<file path="src/rtl/heap_drain_ctrl.sv">
// Purpose : drains the sorted two-bank heap min-first, one 4-element word per read, as a byte stream.
// Latency : start to first sym_valid is 3 cycles when heap_valid follows heap_rd by one cycle; 4 bytes per 6 cycles.
// Backpr. : sym_data/sym_valid hold until sym_ready; no new heap read is issued until the current word is consumed.
//
// Ports:
//   clk, rstN                : clock, asynchronous active-low reset
//   start, num_elem          : begin a drain of num_elem elements (clamped to 2**(CNT_W-1))
//   heap_rd/heap_dout/
//   heap_valid/heap_empty    : single-outstanding word read interface to the heap
//   sym_valid/sym_data/
//   sym_last/sym_ready       : byte stream toward the tree builder
//   busy, done, err          : drain in progress, completion pulse, sticky early-empty error
module heap_drain_ctrl #(
  parameter int ELEM_W = 8,
  parameter int CNT_W  = 9
) (
  input  logic                clk,
  input  logic                rstN,
  input  logic                start,
  input  logic [CNT_W-1:0]    num_elem,
  output logic                heap_rd,
  input  logic [4*ELEM_W-1:0] heap_dout,
  input  logic                heap_valid,
  input  logic                heap_empty,
  output logic                sym_valid,
  output logic [ELEM_W-1:0]   sym_data,
  output logic                sym_last,
  input  logic                sym_ready,
  output logic                busy,
  output logic                done,
  output logic                err
);

  localparam logic [2:0] S_IDLE = 3'd0;
  localparam logic [2:0] S_REQ  = 3'd1;
  localparam logic [2:0] S_WAIT = 3'd2;
  localparam logic [2:0] S_EMIT = 3'd3;
  localparam logic [2:0] S_FIN  = 3'd4;

  // Largest drainable count: the top bit of the count field alone (256 for CNT_W=9).
  localparam logic [CNT_W-1:0] MAX_ELEM = {1'b1, {(CNT_W-1){1'b0}}};
  localparam logic [CNT_W-1:0] ONE      = {{(CNT_W-1){1'b0}}, 1'b1};

  logic [2:0]          state;
  logic [CNT_W-1:0]    remaining;
  logic [1:0]          idx;
  logic [4*ELEM_W-1:0] word;
  logic                fetched;
  logic                err_q;
  logic                done_q;
  logic                xfer;
  logic                empty_stop;

  assign xfer       = sym_valid & sym_ready;
  // An empty heap only counts as an error once this drain has already pulled a word;
  // the very first read is always issued.
  assign empty_stop = heap_empty & fetched;

  assign heap_rd   = (state == S_REQ) & ~empty_stop;
  assign sym_valid = (state == S_EMIT);
  assign sym_last  = sym_valid & (remaining == ONE);
  assign busy      = (state != S_IDLE);
  assign done      = done_q;
  assign err       = err_q;

  // Element 0 is the most significant byte of the word.
  always_comb begin
    sym_data = word[4*ELEM_W-1 -: ELEM_W];
    case (idx)
      2'd0:    sym_data = word[4*ELEM_W-1 -: ELEM_W];
      2'd1:    sym_data = word[3*ELEM_W-1 -: ELEM_W];
      2'd2:    sym_data = word[2*ELEM_W-1 -: ELEM_W];
      default: sym_data = word[ELEM_W-1 -: ELEM_W];
    endcase
  end

  always_ff @(posedge clk or negedge rstN) begin
    if (!rstN) begin
      state     <= S_IDLE;
      remaining <= '0;
      idx       <= 2'd0;
      word      <= '0;
      fetched   <= 1'b0;
      err_q     <= 1'b0;
      done_q    <= 1'b0;
    end else begin
      done_q <= 1'b0;
      case (state)
        S_IDLE: begin
          if (start) begin
            remaining <= (num_elem > MAX_ELEM) ? MAX_ELEM : num_elem;
            err_q     <= 1'b0;
            fetched   <= 1'b0;
            state     <= (num_elem == '0) ? S_FIN : S_REQ;
          end
        end
        S_REQ: begin
          if (empty_stop) begin
            err_q <= 1'b1;
            state <= S_FIN;
          end else begin
            fetched <= 1'b1;
            state   <= S_WAIT;
          end
        end
        S_WAIT: begin
          if (heap_valid) begin
            word  <= heap_dout;
            idx   <= 2'd0;
            state <= S_EMIT;
          end
        end
        S_EMIT: begin
          if (xfer) begin
            remaining <= remaining - ONE;
            idx       <= idx + 2'd1;
            // Ending on the count drops any unused trailing bytes of a partial word.
            if (remaining == ONE) begin
              state <= S_FIN;
            end else if (idx == 2'd3) begin
              state <= S_REQ;
            end
          end
        end
        S_FIN: begin
          // Registered so the pulse lands in the first idle cycle.
          done_q <= ~err_q;
          state  <= S_IDLE;
        end
        default: state <= S_IDLE;
      endcase
    end
  end

endmodule

</file>
<file path="config.mk">
export PLATFORM = ihp-sg13g2
export DESIGN_NAME = heap_drain_ctrl
export DESIGN_NICKNAME = d
export VERILOG_FILES = /design/src/rtl/heap_drain_ctrl.sv
export SDC_FILE = /design/constraint.sdc
export NUM_CORES = 1
export LEC_CHECK = 0
export BUFFER_PORTS_ARGS = -buffer_cell sg13g2_buf_2
export CORE_UTILIZATION = 49
export DETAILED_ROUTE_END_ITERATION = 7
export PLACE_DENSITY_LB_ADDON = 0.2
export REMOVE_ABC_BUFFERS = 1
export SLEW_MARGIN = 20
export SYNTH_ARGS = -nofsm -noshare
export SYNTH_HDL_FRONTEND = slang
export SYNTH_SLANG_ARGS = --single-unit
</file>
<file path="constraint.sdc">
create_clock -name clk -period 0.95 [get_ports clk]
set_input_delay 0.0475 -clock clk [delete_from_list [all_inputs] [get_ports clk]]
set_output_delay 0.0475 -clock clk [all_outputs]
set_load 0.02 [all_outputs]
</file>
==> results of run 1 <==
==> repair_timing <==
action	CTS	global route
pin swaps	21	18
setup buffers	21	13
gates resized for setup	37	31
endpoints found under the setup margin	52	56
hold endpoints to repair	6	7
cloned	0	0
hold buffers	6	7
==> Yosys cell counts (all sizes together) <==
cell type / instances / area share (%)
a21o: 10 / 2.7
a21oi: 2 / 0.39
a221oi: 8 / 2.5
a22oi: 4 / 0.92
and2: 3 / 0.58
and4: 1 / 0.31
buf: 17 / 3.4
dfrbpq: 49 / 51
inv: 11 / 1.3
mux2: 35 / 14
mux4: 8 / 6.5
nand2: 4 / 0.62
nand2b: 7 / 1.4
nand3: 14 / 2.7
nand3b: 7 / 1.9
nand4: 1 / 0.23
nor2: 5 / 0.85
nor2b: 6 / 1.2
nor3: 5 / 0.97
nor4: 5 / 1.2
o21ai: 13 / 2.5
or2: 8 / 1.5
or3: 2 / 0.54
or4: 4 / 1.2
==> routing by layer <==
layer | vias up | wire length [um]
Metal1 | 1202 | -
Metal2 | 1059 | 5500
Metal3 | 37 | 4310
Metal4 | 0 | 181
Metal5 | - | 0
==> critical path, delay by kind of cell, from the launching register on <==
family,cells,cell delay [ps]
AND/OR/NAND/NOR,3,560
flip-flops,1,190
buffers and inverters,3,170
==> state kept, by name (all words and copies together) (netlist names) <==
register and flops:
err 1, state 3, fetched 1, word 32
idx 2, remaining 9, done 1
==> through the flow <==
| stage | util (%) | std cells | worst slack [ps] | TNS [ps] | hold WS, ps |
|---|---|---|---|---|---|
| floorplan | - | 212 | -518 | -17610 | 145 |
| global placement | 61.3 | 330 | -97.8 | -1260 | 236 |
| detailed placement | 61.3 | 330 | -124 | -1740 | 237 |
| CTS | 68.2 | 369 | -244 | -1620 | 1.08 |
| global route | 73.1 | 386 | -336 | -4060 | -1.35 |
| finish | 73.1 | 386 | -244 | -2020 | 14.6 |
==> power groups by stage <==
stage	combinational [W]	sequential, W	clock [W]
floorplan	0.00205	0.00455	0
global placement	0.00339	0.00449	0
detailed placement	0.00342	0.00451	0
CTS	0.00393	0.00449	0.000845
global route	0.00494	0.00457	0.000920
finish	0.00462	0.00450	0.000831
==> area by class of cell <==
class	count	area [um2]
Clock buffer	9	131
Clock inverter	7	38.1
Multi-Input combinational cell	152	2100
Timing Repair Buffer	158	1970
Sequential cell	49	2410
Inverter	11	76.2
Fill cell	386	2480
==> cells by family (layout without fill, tap and decap cells) <==
kind of cell,Yosys count,in the layout,share of synthesized area [%]
and+or+nand+nor,72,72,15.2
DFF,49,49,51.1
muxes,43,43,20.0
AOI/OAI and AO/OA,37,37,9.00
buffers and inverters,28,185,4.68
==> worst paths after layout <==
path | startpoint | to | slack, ps
setup / recovery | remaining[5] | sym_last | -240
hold / removal | heap_dout[7] | word[7] | 10
setup reg to reg | remaining[5] | state[1] | -190
hold reg to reg | err | done | 270
max in group asynchronous | rstN | word[0] | 530
min in group asynchronous | rstN | remaining[7] | 70
==> impl_metrics.toml, run 1 <==
[outcome]
status = "finished, violations left"
violations = "setup timing"

[logic_synthesis]
syn_area_per_cell_um2 = 20.5
yosysWarnings = 1
netlist_instances = 229
yosysSeqAreaShare_pct = 51.1
synthDistinctLibCells = 28
synth.cell_area_um2 = 4690
synth-seq-cells = 49

[floorplanning]
start_util_pct = 51.0
ioPinCount = 61
die_width_um = 133
die_area_um2 = 17700
taps = 0
core-area_um2 = 9210
die_h_um = 133
rows = 25

[sta]
fin_ws_ps = -244
fmax_mhz = 838
finalCritPeriodShare_pct = 126
worst_pin_slew_ps = 251
finalSetupViolCount = 22
rsz0062_at_grt = "true"
clock_skew_ps = 6.43
drv_fanout = 0
maxSlewViolCount = 0
max_slew_margin_pct = 90.0
final_hold_viol_count = 0
min_period_ps = 1190

[global_route]
grt_util_metal3_pct = 11.7
grt_pass1_wl_um = 14900
busiest_layer = "Metal2"
grt_usage_pct = 7.45
gr-total-overflow = 0
metal4_usage_pct = 0
grt_use_metal2_pct = 18.9
grt_max_degree = 9
antenna_found_initial = 0
grt_pass1_vias = 2370

[power_and_ir_drop]
comb_power_share_pct = 46.5
power.density_nw_per_um2 = 1480
p_clk_share_pct = 8.4
p_switching_w = 0.00260
p_total_w = 0.00995
intPower_w = 0.00735
power_frac_seq_pct = 45.2
ir_worst_vdd_mv = 14.0
p_leak_nw = 218
p_sw_share_pct = 26.1

[clock_network]
clockRootBuffer = "buf_4"
cts_sinks = 49
clk_pin_slew_ps = 50
cts-htree-levels = 3
cts_tree = "built"
clock_latency_ps = 230
clock_path_buffers = 2
numCtsBuffers = 9

[drt]
drtIter0Drc = 117
ant_nets = 0
drc_errors = 0
vias_per_cell = 5.95
dr.pass1.iters = 5
num_vias = 2298
drt_wl_total_um = 9990
wl_per_cell_um = 25.9

[hold_path]
hold_depth = 2
worstHoldPathType = "in2reg"

[placed_design]
place_congestion = 0.520
dp_hpwl_um = 7070
io_buffers = 60
placed_cell_area_um2 = 5640

[layout]
diodes = 0
drive_above_1_share_pct = 32.1
fin_nets = 428
areaGrowthSynthToFinish_pct = 43.3
layout_common_cells = "70 x buf_2, 46 x buf_1, 44 x dfrbpq_1, 35 x mux2_1, 20 x buf_8"
layout_commonest_cell = "buf_2"
postLayoutCellArea_um2 = 6730

[worst_setup_path]
max_stage_delay_ps = 230
required_ps = 900
ff2ff_path_depth = 6
worstPathArrival_ps = 1150
worstPathCellList = "or4_1 -> or4_1 -> or2_1 -> buf_1 -> inv_2 -> buf_8"
slowest_stage = "or4_1"
end_kind = "primary output"
cp-start-kind = "register"
path_max_fanout = 2
worstSetupPathType = "reg2out"
path_common_cell = "or4_1"

[flow_run]
maxCapViolations = 0
No activity file was read; power rests on OpenSTA's default activity.
==> run 2, diff against run 1 <==
--- a/config.mk
+++ b/config.mk
@@ -5,6 +5,7 @@
 export SDC_FILE = /design/constraint.sdc
 export NUM_CORES = 1
 export LEC_CHECK = 0
+export ABC_AREA = 1
 export BUFFER_PORTS_ARGS = -buffer_cell sg13g2_buf_2
 export CORE_UTILIZATION = 49
 export DETAILED_ROUTE_END_ITERATION = 7
==> run 2 against run 1 <==
The run still ends with setup timing unresolved. First-iteration DRC count up 52%. Hold slack better by 4.8 ps. Clock skew about the same. Flip-flop and latch count unchanged. Synthesized cell count up 13%. Critical path depth up 4. Largest cell class unchanged. Largest power group unchanged.
==> impl_metrics.toml, run 2 <==
[outcome]
status = "finished, violations left"
violations = "setup timing"

[worst_setup_path]
required_ps = 1060
end_kind = "register"
crit-reg2reg-launch = "state[2]"
ff2ff_path_depth = 10
worstPathArrival_ps = 1160
rr_endpoint = "remaining[4]"
reg2reg_slack_ps = -100
path_max_fanout = 7
worstSetupPathType = "reg2reg"
cp-start-kind = "register"

[logic_synthesis]
synthDistinctLibCells = 25
synth.cell_area_um2 = 4520
netlist_instances = 259
synth_area_leaders = "dfrbpq_1 53%, mux2_1 13%, nand2_1 7.9%"
netlist.area_leader.share_pct = 53.1
synth_commonest_cells = "49 x dfrbpq_1, 49 x nand2_1, 32 x mux2_1"
yosys.area.top_type = "dfrbpq_1"
yosysWarnings = 1
ys.flop_type = "dfrbpq_1"
synth-seq-cells = 49
syn_area_per_cell_um2 = 17.5
yosysSeqAreaShare_pct = 53.1

[sta]
finalCritPeriodShare_pct = 111
clock_skew_ps = 6.72
fin_ws_ps = -103
drv_fanout = 0
final_hold_viol_count = 0
rsz0062_at_grt = "true"
min_period_ps = 1050
fmax_mhz = 950
max_slew_margin_pct = 93.3
finalSetupViolCount = 52
worst_pin_slew_ps = 167
maxSlewViolCount = 0

[placed_design]
place_inst = 359
io_buffers = 60
place_congestion = 0.479
dp_hpwl_um = 6810
placed_cell_area_um2 = 5410

[clock_network]
numCtsBuffers = 9
clock_path_buffers = 2
cts_tree = "built"
cts-htree-levels = 3
clockRootBuffer = "buf_4"
cts_sinks = 49
clk_pin_slew_ps = 50
clock_latency_ps = 230

[floorplanning]
core-area_um2 = 9030
ioPinCount = 61
die_width_um = 131
taps = 0
die_area_um2 = 17200
die_h_um = 131
rows = 25
start_util_pct = 50.1

[power_and_ir_drop]
power.density_nw_per_um2 = 1530
ir_worst_vdd_mv = 13.0
p_leak_nw = 207
p_total_w = 0.0103

[global_route]
grt_usage_pct = 7.65
grt_pass1_vias = 2302
grt_pass1_wl_um = 14800
grt_max_degree = 9
antenna_found_initial = 0
gr-total-overflow = 0

[drt]
wl_metal4_um = 484
drtIter0Drc = 178
drt_wl_total_um = 10300
vias_per_cell = 5.58
drc_errors = 0
num_vias = 2389
metal2Wirelength_um = 6080
wl_per_cell_um = 24.0
dr.pass1.iters = 4
ant_nets = 0
dr_wl_metal3_um = 3690

[layout]
largest_reg_flops = 32
final-seq-area_um2 = 2410
top_register = "word"
largestRegisters = "word (32), remaining (9), state (3)"
fin_nets = 470
multi_input_area_um2 = 2010
post-route-util_pct = 74.5
stdcell_count = 428
nFillCells = 389
layout_common_cells = "69 x buf_2, 44 x buf_1, 43 x dfrbpq_1, 37 x nand2_1, 32 x mux2_1"
postLayoutCellArea_um2 = 6730
layout_commonest_cell = "buf_2"
drive_above_1_share_pct = 37.1
diodes = 0
areaGrowthSynthToFinish_pct = 48.8

[hold_path]
worstHoldPathType = "in2reg"
min_from = "heap_dout[19]"
hold_depth = 2
worstHoldEndpoint = "word[19]"

[flow_run]
maxCapViolations = 0
[run 2: cell types whose count changed in the layout (fill, tap and decap cells not counted), moves of 10 or more]
cell           previous run  this run
a22oi_1                   4        16
nor2_2                    1        14
dlygate4sd3_1            13        23
nor2_1                    4        16
nand2_1                   2        37
nand2_2                   2        17
a21o_1                   10         0
[run 2: where the power goes]
part	internal, W	switching, W	total, W
sequential	0.00418	0.000431	0.00461
combinational	0.00268	0.00219	0.00487
clock	0.000371	0.000446	0.000817
total	0.00723	0.00307	0.0103
[run 2: kinds of logic after synthesis]
logic type / Yosys count / share of synthesized area [%]
compound gates: 37 / 8.17
xor+xnor: 2 / 0.642
buf+inv: 27 / 5.22
flops: 49 / 53.1
mux: 32 / 12.8
simple gates: 112 / 20.0
[run 2: layout make-up]
class / count / share of cell area (%)
Sequential cell: 49 / 35.8
Multi-Input combinational cell: 183 / 29.9
Timing Repair Buffer: 160 / 29.5
Inverter: 20 / 2.18
Clock buffer: 9 / 1.94
Clock inverter: 7 / 0.566
[run 2: per-stage QoR]
step           hold slack [ps]  TNS, ps  setup WS, ps
5_1_grt                 -0.828    -7170          -196
6_report                  19.3    -3310          -103
4_1_cts                  0.235    -2720         -78.5
3_3_place_gp               222     -325         -49.3
3_5_place_dp               234     -785          -105
2_1_floorplan              131   -29730          -894
[run 2: how the worst max path moves through the flow]
stage,start,to,slack [ps]
after floorplan,state[0],idx[1],-890
after global routing,state[2],remaining[6],-200
after CTS,state[2],remaining[5],-80
after global placement,state[0],remaining[5],-50
after detailed placement,state[0],remaining[2],-100
final,state[2],remaining[4],-100
[run 2: critical path, stage by stage, from the launching register on]
cell      delay [ps]
dfrbpq_2         200
inv_4             30
nand3_1           60
buf_8            100
inv_8             30
buf_8             70
a21oi_2          100
nand2_2          130
buf_2            110
nor2b_2           50
a21oi_2           50
[run 2: what timing repair did]
action,4_1_cts,5_1_grt
hold endpoints to repair,8,15
hold buffers,8,15
setup buffers,18,13
pin swaps,12,20
gates resized for setup,41,47
endpoints found under the setup margin,48,59
[run 2: metal layers]
metal   GRT usage (%)  vias to the layer above  share of wire (%)
Metal5              0                        -                  0
Metal4              0                        0                4.7
Metal3           10.6                       74                 36
Metal2           21.5                     1064                 59
Metal1              -                     1251                  -
==> run 3, diff against run 2 <==
--- a/config.mk
+++ b/config.mk
@@ -9,6 +9,7 @@
 export BUFFER_PORTS_ARGS = -buffer_cell sg13g2_buf_2
 export CORE_UTILIZATION = 49
 export DETAILED_ROUTE_END_ITERATION = 7
+export MAX_ROUTING_LAYER = Metal4
 export PLACE_DENSITY_LB_ADDON = 0.2
 export REMOVE_ABC_BUFFERS = 1
 export SLEW_MARGIN = 20
==> run 3 against run 2 <==
The run still ends with setup timing unresolved. Core utilization rose by 0.10 points. Critical endpoint is now idx[0]. Cell count increased by 0.23%. Sequential share of layout area about the same. Clock-buffer cell count is the same. Maximum frequency shrank 0.37%. Highest routed layer unchanged. Clock skew about the same.
==> impl_metrics.toml, run 3 (synthesis gave the netlist of run 2 again) <==
[drt]
dr.pass1.iters = 4
drtIter0Drc = 130
metal2Wirelength_um = 6270
drc_errors = 0
vias_per_cell = 5.56
wl_per_cell_um = 24.0
wl_metal4_um = 316
dr_wl_metal3_um = 3700
drt_wl_total_um = 10300
num_vias = 2384
ant_nets = 0

[layout]
stdcell_count = 429
postLayoutCellArea_um2 = 6740
drive_above_1_share_pct = 37.3
nFillCells = 391
fin_nets = 471
areaGrowthSynthToFinish_pct = 49.0
final-seq-area_um2 = 2410
multi_input_area_um2 = 2010
top_register = "word"
diodes = 0
largestRegisters = "word (32), remaining (9), state (3)"
layout_common_cells = "70 x buf_2, 44 x buf_1, 43 x dfrbpq_1, 37 x nand2_1, 32 x mux2_1"
layout_commonest_cell = "buf_2"
largest_reg_flops = 32

[sta]
final_hold_viol_count = 0
worst_pin_slew_ps = 166
max_slew_margin_pct = 93.4
drv_fanout = 0
fin_ws_ps = -107
fmax_mhz = 946
rsz0062_at_grt = "true"
clock_skew_ps = 6.79
fin_hold_ws_ps = 12.3
finalSetupViolCount = 52
maxSlewViolCount = 0
finalCritPeriodShare_pct = 111
fin_setup_tns_ps = -3320
min_period_ps = 1060

[outcome]
violations = "setup timing"
status = "finished, violations left"

[worst_setup_path]
max_stage_delay_ps = 200
reg2reg_slack_ps = -110
critPathBufInv = 4
path_max_fanout = 7
slowest_stage = "dfrbpq_2"
required_ps = 1060
worstSetupPathType = "reg2reg"
worstPathCellList = "buf_1 -> nor2_2 -> buf_2 -> nand3_1 -> buf_8 -> o21ai_1 -> buf_2 -> o21ai_1"
worstPathArrival_ps = 1170
end_kind = "register"
cp-start-kind = "register"
cp_top_family = "buffers and inverters"

[floorplanning]
die_area_um2 = 17200
taps = 0
rows = 25
core-area_um2 = 9030
ioPinCount = 61
die_width_um = 131
die_h_um = 131
start_util_pct = 50.1

[clock_network]
clock_path_buffers = 2
cts-htree-levels = 3
clock_latency_ps = 230
numCtsBuffers = 9
clockRootBuffer = "buf_4"
clk_pin_slew_ps = 50
cts_sinks = 49
cts_tree = "built"

[power_and_ir_drop]
p_switching_w = 0.00306
ir_worst_vdd_mv = 13.0
power.density_nw_per_um2 = 1530
intPower_w = 0.00723
p_sw_share_pct = 29.8
p_leak_nw = 206
p_clk_share_pct = 8.0
comb_power_share_pct = 47.3
power_frac_seq_pct = 44.6

[flow_run]
maxCapViolations = 0

[placed_design]
place_congestion = 0.592
dp_hpwl_um = 6810
placed_cell_area_um2 = 5410
place_inst = 359
io_buffers = 60

[global_route]
grt_max_degree = 9
grt_pass1_vias = 2307
gr-total-overflow = 0
antenna_found_initial = 0
grt_pass1_wl_um = 14900
grt_usage_pct = 10.7

[hold_path]
worstHoldPathType = "in2reg"
[run 3: cell count changes in the layout (fill, tap and decap cells not counted)]
cell	change
buf_2	+1
[run 3: worst paths after layout]
kind | depth (start not counted) | to | startpoint
worst max-delay path | 8 | idx[0] | state[2]
worst min-delay path | 2 | word[19] | heap_dout[19]
worst max register to register | 8 | idx[0] | state[2]
worst min register to register | 1 | done | err
max in group asynchronous | 3 | word[21] | rstN
min in group asynchronous | 1 | word[12] | rstN
[run 3: cell type report]
cell class	count	share of cell area [%]
clock buffer	9	1.94
clock inverter	7	0.566
inverter	20	2.18
multi-input combinational	183	29.9
sequential	49	35.8
timing repair buffer	161	29.6
[run 3: power by group through the flow]
stage                     Combinational, W  Clock (W)  Sequential, W
final                              0.00487   0.000828        0.00460
after CTS                          0.00406   0.000839        0.00455
after detailed placement           0.00351          0        0.00456
after floorplan                    0.00218          0        0.00449
after global routing               0.00526   0.000919        0.00467
after global placement             0.00346          0        0.00454
[run 3: what timing repair did]
item / 4_1_cts / 5_1_grt
setup buffers: 18 / 14
pin swaps: 12 / 20
hold buffers: 8 / 15
gates resized for setup: 41 / 48
endpoints found under the setup margin: 48 / 59
hold endpoints to repair: 8 / 15
[run 3: stage by stage]
step	utilization (%)	setup WS [ps]	power, W
2_1_floorplan	-	-894	0.00668
3_5_place_dp	60.0	-105	0.00808
4_1_cts	67.3	-78.5	0.00945
3_3_place_gp	60.0	-49.3	0.00800
6_report	74.6	-107	0.0103
5_1_grt	74.6	-197	0.0108
[run 3: layer usage]
metal / vias to the layer above / part of all wire [%] / global-route usage (%)
Metal1: 1254 / - / -
Metal2: 1068 / 61 / 21.6
Metal3: 62 / 36 / 10.6
Metal4: 0 / 3.1 / 0
Metal5: - / 0 / -
